**config.mk**
```make
export PLATFORM = ihp-sg13g2
export DESIGN_NAME = hex_display_scanner
export DESIGN_NICKNAME = d
export VERILOG_FILES = /design/src/rtl/hex_display_scanner.sv
export SDC_FILE = /design/constraint.sdc
export NUM_CORES = 1
export LEC_CHECK = 0
export ABC_AREA = 1
export BUFFER_PORTS_ARGS = -buffer_cell sg13g2_buf_2
export CORE_MARGIN = 17
export CORE_UTILIZATION = 30
export CTS_CLUSTER_SIZE = 5
export DETAILED_ROUTE_END_ITERATION = 16
export GPL_TIMING_DRIVEN = 0
export SLEW_MARGIN = 10
export SYNTH_ARGS = -nofsm -noshare
export SYNTH_HDL_FRONTEND = slang
export SYNTH_SLANG_ARGS = --single-unit
```
**constraint.sdc**
```tcl
create_clock -name clk -period 3.2 [get_ports clk]
set_clock_uncertainty 0.15 [all_clocks]
set_input_delay 0.48 -clock clk [delete_from_list [all_inputs] [get_ports clk]]
set_output_delay 0.48 -clock clk [all_outputs]
set_load 0.02 [all_outputs]
```
**src/rtl/hex_display_scanner.sv**
```systemverilog
// Time-multiplexed N-digit hex 7-segment scanner with shadow register, leading-zero
// suppression, per-digit enable and a one-cycle dead time. Optional blink: HEX_DISPLAY_SCANNER_BLINK_EN.
module hex_display_scanner #(
  parameter int NUM_DIGITS  = 4,
  parameter int REFRESH_DIV = 50000,
  parameter int BLINK_DIV   = 25000000
) (
  input  logic                          clk,
  input  logic                          rst_n,
  input  logic [4*NUM_DIGITS-1:0]       value,
  input  logic                          load,
  input  logic                          lz_blank,
  input  logic [NUM_DIGITS-1:0]         digit_en,
`ifdef HEX_DISPLAY_SCANNER_BLINK_EN
  input  logic [NUM_DIGITS-1:0]         blink_mask,
`endif
  output logic [6:0]                    seg_out,
  output logic [NUM_DIGITS-1:0]         dig_sel,
  output logic [$clog2(NUM_DIGITS)-1:0] digit_idx
);

  localparam int IDX_W = $clog2(NUM_DIGITS);
  localparam int PW    = $clog2(REFRESH_DIV);

  if (NUM_DIGITS < 2 || NUM_DIGITS > 8 || REFRESH_DIV < 2 || BLINK_DIV < 2) begin : g_param_check
    $error("hex_display_scanner: parameter out of range");
  end

  logic [4*NUM_DIGITS-1:0] shadow_q, shadow_d;
  logic [PW-1:0]           presc_q, presc_d;
  logic [IDX_W-1:0]        idx_q, idx_d;
  logic [6:0]              seg_q, seg_d;
  logic [NUM_DIGITS-1:0]   sel_q, sel_d;
  logic                    tick;
  logic                    blink_hide;
  logic                    blank;
  logic [NUM_DIGITS-1:0]   lz_mask;
  logic                    upper_zero;
  logic [3:0]              nibble;

  function automatic logic [6:0] decode(input logic [3:0] h);
    case (h)
      4'h0:    decode = 7'b1111110;
      4'h1:    decode = 7'b0110000;
      4'h2:    decode = 7'b1101101;
      4'h3:    decode = 7'b1111001;
      4'h4:    decode = 7'b0110011;
      4'h5:    decode = 7'b1011011;
      4'h6:    decode = 7'b1011111;
      4'h7:    decode = 7'b1110000;
      4'h8:    decode = 7'b1111111;
      4'h9:    decode = 7'b1111011;
      4'hA:    decode = 7'b1110111;
      4'hB:    decode = 7'b0011111;
      4'hC:    decode = 7'b1001110;
      4'hD:    decode = 7'b0111101;
      4'hE:    decode = 7'b1001111;
      default: decode = 7'b1000111;
    endcase
  endfunction

  assign tick   = (presc_q == PW'(REFRESH_DIV - 1));
  assign nibble = shadow_q[4*idx_q +: 4];

  // lz_mask[i] is set when digit i (never digit 0) and everything above it is zero.
  always_comb begin
    upper_zero = 1'b1;
    lz_mask    = '0;
    for (int i = NUM_DIGITS - 1; i >= 0; i--) begin
      upper_zero = upper_zero & (shadow_q[4*i +: 4] == 4'h0);
      lz_mask[i] = upper_zero & (i > 0);
    end
  end

`ifdef HEX_DISPLAY_SCANNER_BLINK_EN
  localparam int BW = $clog2(BLINK_DIV);
  logic [BW-1:0] blink_cnt_q, blink_cnt_d;
  logic          phase_q, phase_d;

  always_comb begin
    blink_cnt_d = blink_cnt_q + BW'(1);
    phase_d     = phase_q;
    if (blink_cnt_q == BW'(BLINK_DIV - 1)) begin
      blink_cnt_d = '0;
      phase_d     = ~phase_q;
    end
  end

  always_ff @(posedge clk or negedge rst_n) begin
    if (!rst_n) begin
      blink_cnt_q <= '0;
      phase_q     <= 1'b0;
    end else begin
      blink_cnt_q <= blink_cnt_d;
      phase_q     <= phase_d;
    end
  end

  assign blink_hide = phase_q & blink_mask[idx_q];
`else
  assign blink_hide = 1'b0;
`endif

  assign blank = ~digit_en[idx_q] | (lz_blank & lz_mask[idx_q]) | blink_hide;

  // The tick cycle registers an all-off output: this is the anti-ghosting dead time.
  always_comb begin
    shadow_d = load ? value : shadow_q;
    presc_d  = tick ? '0 : presc_q + PW'(1);
    idx_d    = idx_q;
    if (tick) begin
      idx_d = (idx_q == IDX_W'(NUM_DIGITS - 1)) ? '0 : idx_q + IDX_W'(1);
    end
    sel_d = '0;
    seg_d = '0;
    if (!tick) begin
      sel_d[idx_q] = 1'b1;
      if (!blank) begin
        seg_d = decode(nibble);
      end
    end
  end

  always_ff @(posedge clk or negedge rst_n) begin
    if (!rst_n) begin
      shadow_q <= '0;
      presc_q  <= '0;
      idx_q    <= '0;
      seg_q    <= '0;
      sel_q    <= '0;
    end else begin
      shadow_q <= shadow_d;
      presc_q  <= presc_d;
      idx_q    <= idx_d;
      seg_q    <= seg_d;
      sel_q    <= sel_d;
    end
  end

  assign seg_out   = seg_q;
  assign dig_sel   = sel_q;
  assign digit_idx = idx_q;

endmodule

```
==> results of run 1 <==
==> stage by stage <==
stage          setup WS, ns  cell area, µm²  instances
3_3_place_gp           1.41            4120        255
3_5_place_dp           1.34            4190        264
6_report               1.34            4330        276
4_1_cts                1.31            4330        276
5_1_grt                1.10            4330        276
2_1_floorplan          1.62            3790        219
==> cells in the mapped netlist <==
master / count
nor4_1: 2
nor3_2: 3
o21ai_1: 17
a22oi_1: 4
nor2_1: 23
and2_1: 1
and3_1: 1
inv_2: 1
nor2b_1: 7
a21oi_1: 8
nor3_1: 8
mux2_1: 11
a221oi_1: 3
nor2b_2: 1
xor2_1: 1
nand4_1: 4
nand3b_1: 1
xnor2_1: 6
nand2_2: 2
nand2b_2: 1
buf_1: 4
nand2b_1: 1
inv_1: 27
nand2_1: 30
nand3_1: 7
dfrbpq_1: 45
==> final cells by class <==
class / instances / share of cell area [%]
Inverter: 28 / 3.56
Clock inverter: 3 / 0.377
Timing Repair Buffer: 45 / 9.05
Multi-Input combinational cell: 142 / 32.5
Sequential cell: 45 / 50.9
Buffer: 4 / 0.670
Clock buffer: 9 / 3.02
==> cell families after synthesis <==
family                    after synthesis
AOI/OAI and AO/OA                      32
muxes                                  11
DFF                                    45
buffers and inverters                  32
and+or+nand+nor                        92
xor gates and xnor gates                7
==> per-layer routing <==
metal | global-route usage (%) | wire (µm)
Metal5 | 0 | 0
Metal4 | 0 | 90
Metal3 | 7.14 | 3050
Metal2 | 10.5 | 3260
==> registers in the layout (all words and copies together) (netlist names) <==
name / cells
dig_sel: 4
shadow_q: 16
digit_idx: 2
seg_out: 7
presc_q: 16
==> path summary, 6_finish.rpt <==
check | from | endpoint | slack [ns] | cells after the start
max | presc_q[0]$_DFF_PN0_ | presc_q[15]$_DFF_PN0_ | 1.34 | 9
max in group asynchronous | rst_n | shadow_q[7]$_DFFE_PN0P_ | 2.11 | 3
max reg2reg | presc_q[0]$_DFF_PN0_ | presc_q[15]$_DFF_PN0_ | 1.34 | 9
min reg2reg | presc_q[7]$_DFF_PN0_ | presc_q[7]$_DFF_PN0_ | 0.13 | 1
min in group asynchronous | rst_n | seg_out[6]$_DFF_PN0_ | 0.44 | 2
min | presc_q[7]$_DFF_PN0_ | presc_q[7]$_DFF_PN0_ | 0.13 | 1
==> worst max-delay path, cell delays in order, from the launching register on <==
cell	delay, ns
dfrbpq_1	0.22
nand2_2	0.09
nor3_2	0.16
nand4_1	0.27
nor3_2	0.21
nand3_1	0.24
nor3_2	0.19
nand2_2	0.09
nand2b_2	0.04
nor2b_2	0.09
==> power groups by stage <==
stage,sequential [mW],combinational (mW),clock (mW)
after global routing,0.790,0.0909,0.256
after global placement,0.798,0.0772,0
after detailed placement,0.798,0.0815,0
final,0.789,0.0809,0.223
after CTS,0.789,0.0818,0.231
after floorplan,0.802,0.0400,0
==> impl_metrics.json, run 1 <==
{
  "post-synth-top-area-fraction_pct": 58.1,
  "drv_slew": 0,
  "detail-route-antenna-nets": 0,
  "wl_per_cell_um": 23.2,
  "nNetsFinal": 299,
  "clk_pin_slew_ns": 0.04,
  "cellPowerDensity_mw_per_mm2": 252,
  "min_period_over_period_pct": 58.1,
  "antenna_found_initial": 0,
  "cts_resized": 0,
  "pwr-share-comb_pct": 7.4,
  "yosys.area_share.simple_pct": 20.9,
  "critPathLaunchType": "register",
  "synth_area_per_cell_um2": 17.3,
  "crit_arrival_ns": 1.82,
  "drc": 0,
  "insertion_delay_ns": 0.22,
  "worstPathMaxFanout": 6,
  "synth_area_mm2": 0.00379,
  "p_sw_share_pct": 15.6,
  "ys_seq_area_share_pct": 58.1,
  "synthXorXnorAreaFrac_pct": 2.68,
  "cts_buffers": 9,
  "hold_path_class": "reg2reg",
  "synth.net_count": 243,
  "cts_root_buf": "buf_4",
  "max-vdd-ir-drop_v": 0.00313,
  "clkPwrFrac_pct": 20.4,
  "syn2layout_area_growth_pct": 14.2,
  "port_buffers": 36,
  "max_cap_viol_count": 0,
  "p_total_mw": 1.09,
  "yosysTopAreaCell": "dfrbpq_1",
  "ios": 37,
  "drt-total-wl_um": 6400,
  "ctsLongestPathBuffers": 2,
  "hold_viol_final": 0,
  "start_util_pct": 30.9,
  "h-tree-depth": 3,
  "drive_gt1_share_pct": 19.2,
  "drtIter0Drc": 114,
  "synth_mux_area_share_pct": 5.26,
  "fillerInstances": 803,
  "finalSetupTns_ns": 0,
  "cts_setup_buffers": 0,
  "drv_fanout": 0,
  "status": "complete, no violations",
  "final_util_pct": 35.3,
  "syn-instance-count": 219,
  "max_freq_ghz": 0.538,
  "ys_warn_count": 1,
  "p_seq_share_pct": 72.2,
  "synth_comb_area_leader": "simple AND/OR/NAND/NOR gates",
  "fin_hold_ws_ns": 0.134,
  "total_leakage_power_nw": 511,
  "cts_tree": "done",
  "final_cell_mix": "dfrbpq_1, buf_2, inv_1, nand2_1, nor2_1",
  "synth-compound-area-share_pct": 8.27,
  "synth-seq-cells": 45,
  "fp-row-count": 29,
  "tapCellCount": 0,
  "drtPass1Iterations": 4,
  "p_sw_mw": 0.171,
  "multiInputGateArea_mm2": 0.00141,
  "rsz0062_at_grt": "no",
  "hold_buffers": 0,
  "relSlewSlack_pct": 89.2,
  "intPower_mw": 0.922,
  "crit_type": "reg2reg",
  "dieArea_mm2": 0.0214,
  "final_common_cell": "dfrbpq_1",
  "worstSetupEndpointType": "register",
  "detail_route.vias_per_cell": 5.86,
  "grt_pass1_vias": 1795,
  "seq_area_mm2": 0.00220,
  "overflow": 0,
  "gp_congestion": 0.486,
  "dpl.hpwl_um": 5100,
  "grt_max_degree": 9,
  "diodes": 0,
  "vias": 1617,
  "ys_types": 26,
  "post-route-min-period_ns": 1.86,
  "dieHeight_um": 146,
  "grt_pass1_wl_um": 10500,
  "die_width_um": 146,
  "clock_sinks": 45,
  "worst_pin_slew_ns": 0.271,
  "setup_violations": 0,
  "grt_usage_pct": 4.31,
  "synthTopCellsByArea": "dfrbpq_1, nand2_1, mux2_1",
  "core_mm2": 0.0123,
  "crit_required_ns": 3.16
}
No activity file was read; power rests on OpenSTA's default activity.
==> inputs of run 2 (changes only) <==
Clock period 3.2 ns to 1.8 ns, I/O delays scaled along.
==> run 2 against run 1 <==
Clock power is 78% higher. Worst hold slack worse by 0.076 ns. Sequential power grew 77%. Combinational power increased by 78%. Die area is the same. Clock-buffer cell count did not move. Cell count rose by 2.9%. First-iteration DRC count decreased by 3.5%. Sequential share of layout area decreased by 0.76 points. Total power up 78%. Final area up 1.5%. Via count rose by 3.2%.
==> impl_metrics.json, run 2 (same netlist as run 1, synthesis figures left out) <==
{
  "status": "complete, no violations",
  "drc": 0,
  "antenna_found_initial": 0,
  "dpl.hpwl_um": 5100,
  "max_freq_ghz": 0.606,
  "die_width_um": 146,
  "crit_arrival_ns": 1.61,
  "relSlewSlack_pct": 89.4,
  "grt_max_degree": 9,
  "max-vdd-ir-drop_v": 0.00556,
  "overflow": 0,
  "seq_area_mm2": 0.00220,
  "core_mm2": 0.0123,
  "drtPass1Iterations": 4,
  "critPathLaunchType": "register",
  "detail_route.vias_per_cell": 5.87,
  "cts_resized": 0,
  "setup_ws_ns": 0.149,
  "post-route-min-period_ns": 1.65,
  "nNetsFinal": 307,
  "grt_usage_pct": 4.32,
  "drv_slew": 0,
  "start_util_pct": 30.9,
  "port_buffers": 36,
  "final_cell_mix": "dfrbpq_1, buf_2, inv_1, nand2_1, nor2_1",
  "vias": 1668,
  "drtIter0Drc": 110,
  "cellPowerDensity_mw_per_mm2": 442,
  "wl_per_cell_um": 22.8,
  "rsz0062_at_grt": "no",
  "hold_buffers": 0,
  "detail-route-antenna-nets": 0,
  "hold_viol_final": 0,
  "drv_fanout": 0,
  "cts_buffers": 9,
  "setup_violations": 0,
  "drt-total-wl_um": 6480,
  "crit_required_ns": 1.76,
  "dieHeight_um": 146,
  "worstPathMaxFanout": 4,
  "syn2layout_area_growth_pct": 15.9,
  "tapCellCount": 0,
  "drive_gt1_share_pct": 19.0,
  "p_total_mw": 1.94,
  "clock_sinks": 45,
  "grt_pass1_wl_um": 10500,
  "total_leakage_power_nw": 507,
  "min_period_over_period_pct": 91.7,
  "cts_tree": "done",
  "fillerInstances": 801,
  "crit_type": "reg2reg",
  "dieArea_mm2": 0.0214,
  "ios": 37,
  "cts_root_buf": "buf_4",
  "max_cap_viol_count": 0,
  "dpl-instance-area_mm2": 0.00419,
  "hold_path_class": "in2reg",
  "diodes": 0,
  "gp_congestion": 0.486,
  "worst_pin_slew_ns": 0.265,
  "multiInputGateArea_mm2": 0.00141,
  "ctsLongestPathBuffers": 2,
  "place_ws_ns": -0.0642,
  "grt_pass1_vias": 1796,
  "worstSetupEndpointType": "register",
  "h-tree-depth": 3,
  "fin_area_mm2": 0.00440,
  "final_common_cell": "dfrbpq_1",
  "clk_pin_slew_ns": 0.04,
  "fp-row-count": 29,
  "insertion_delay_ns": 0.23
}
## run 2: worst paths after layout
path | startpoint | endpoint | slack [ns] | cells past startpoint
max | presc_q[0]$_DFF_PN0_ | presc_q[15]$_DFF_PN0_ | 0.15 | 10
min | value[13] | shadow_q[13]$_DFFE_PN0P_ | 0.06 | 3
max reg2reg | presc_q[0]$_DFF_PN0_ | presc_q[15]$_DFF_PN0_ | 0.15 | 10
min reg2reg | presc_q[7]$_DFF_PN0_ | presc_q[7]$_DFF_PN0_ | 0.14 | 1
max in group asynchronous | rst_n | shadow_q[7]$_DFFE_PN0P_ | 0.92 | 3
min in group asynchronous | rst_n | seg_out[6]$_DFF_PN0_ | 0.23 | 2
## run 2: final cells by class
cell class,count,area share (%)
clock buffer,9,2.97
inverter,28,3.51
multi-input combinational,142,32.0
clock inverter,3,0.371
buffer,4,0.660
timing repair buffer,53,10.4
sequential,45,50.1
## run 2: critical path, stage by stage, from the launching register on
cell	delay, ns
dfrbpq_1	0.22
nand2_2	0.09
nor3_2	0.16
nand4_1	0.18
nor3_2	0.17
nand3_1	0.11
buf_4	0.10
nor3_2	0.14
nand2_2	0.09
nand2b_2	0.04
nor2b_2	0.09
## run 2: power by group
part           total (mW)  switching (mW)  internal [mW]
registers            1.40          0.0149           1.39
clock network       0.398           0.209          0.189
logic               0.144          0.0818         0.0620
total                1.94           0.305           1.64
## run 2: repair_timing
| action | 4_1_cts | 5_1_grt |
|---|---|---|
| pin swaps | 1 | 3 |
| endpoints found under the setup margin | 2 | 3 |
| setup buffers | 1 | 7 |
## run 2: layer usage
metal	wire [µm]	track usage (%)	vias to the layer above
Metal1	-	-	893
Metal2	3260	10.5	749
Metal3	3090	7.14	24
Metal4	131	0	2
Metal5	5	0	-
## run 2: stage by stage
step / cells / setup TNS, ns / hold WS, ns / util (%)
detailed placement: 264 / -0.0791 / 0.122 / 34.1
CTS: 277 / 0 / 0.0449 / 35.4
floorplan: 219 / 0 / 0.108 / -
finish: 284 / 0 / 0.0584 / 35.9
global route: 284 / 0 / 0.0291 / 35.9
global placement: 255 / 0 / 0.118 / 33.6
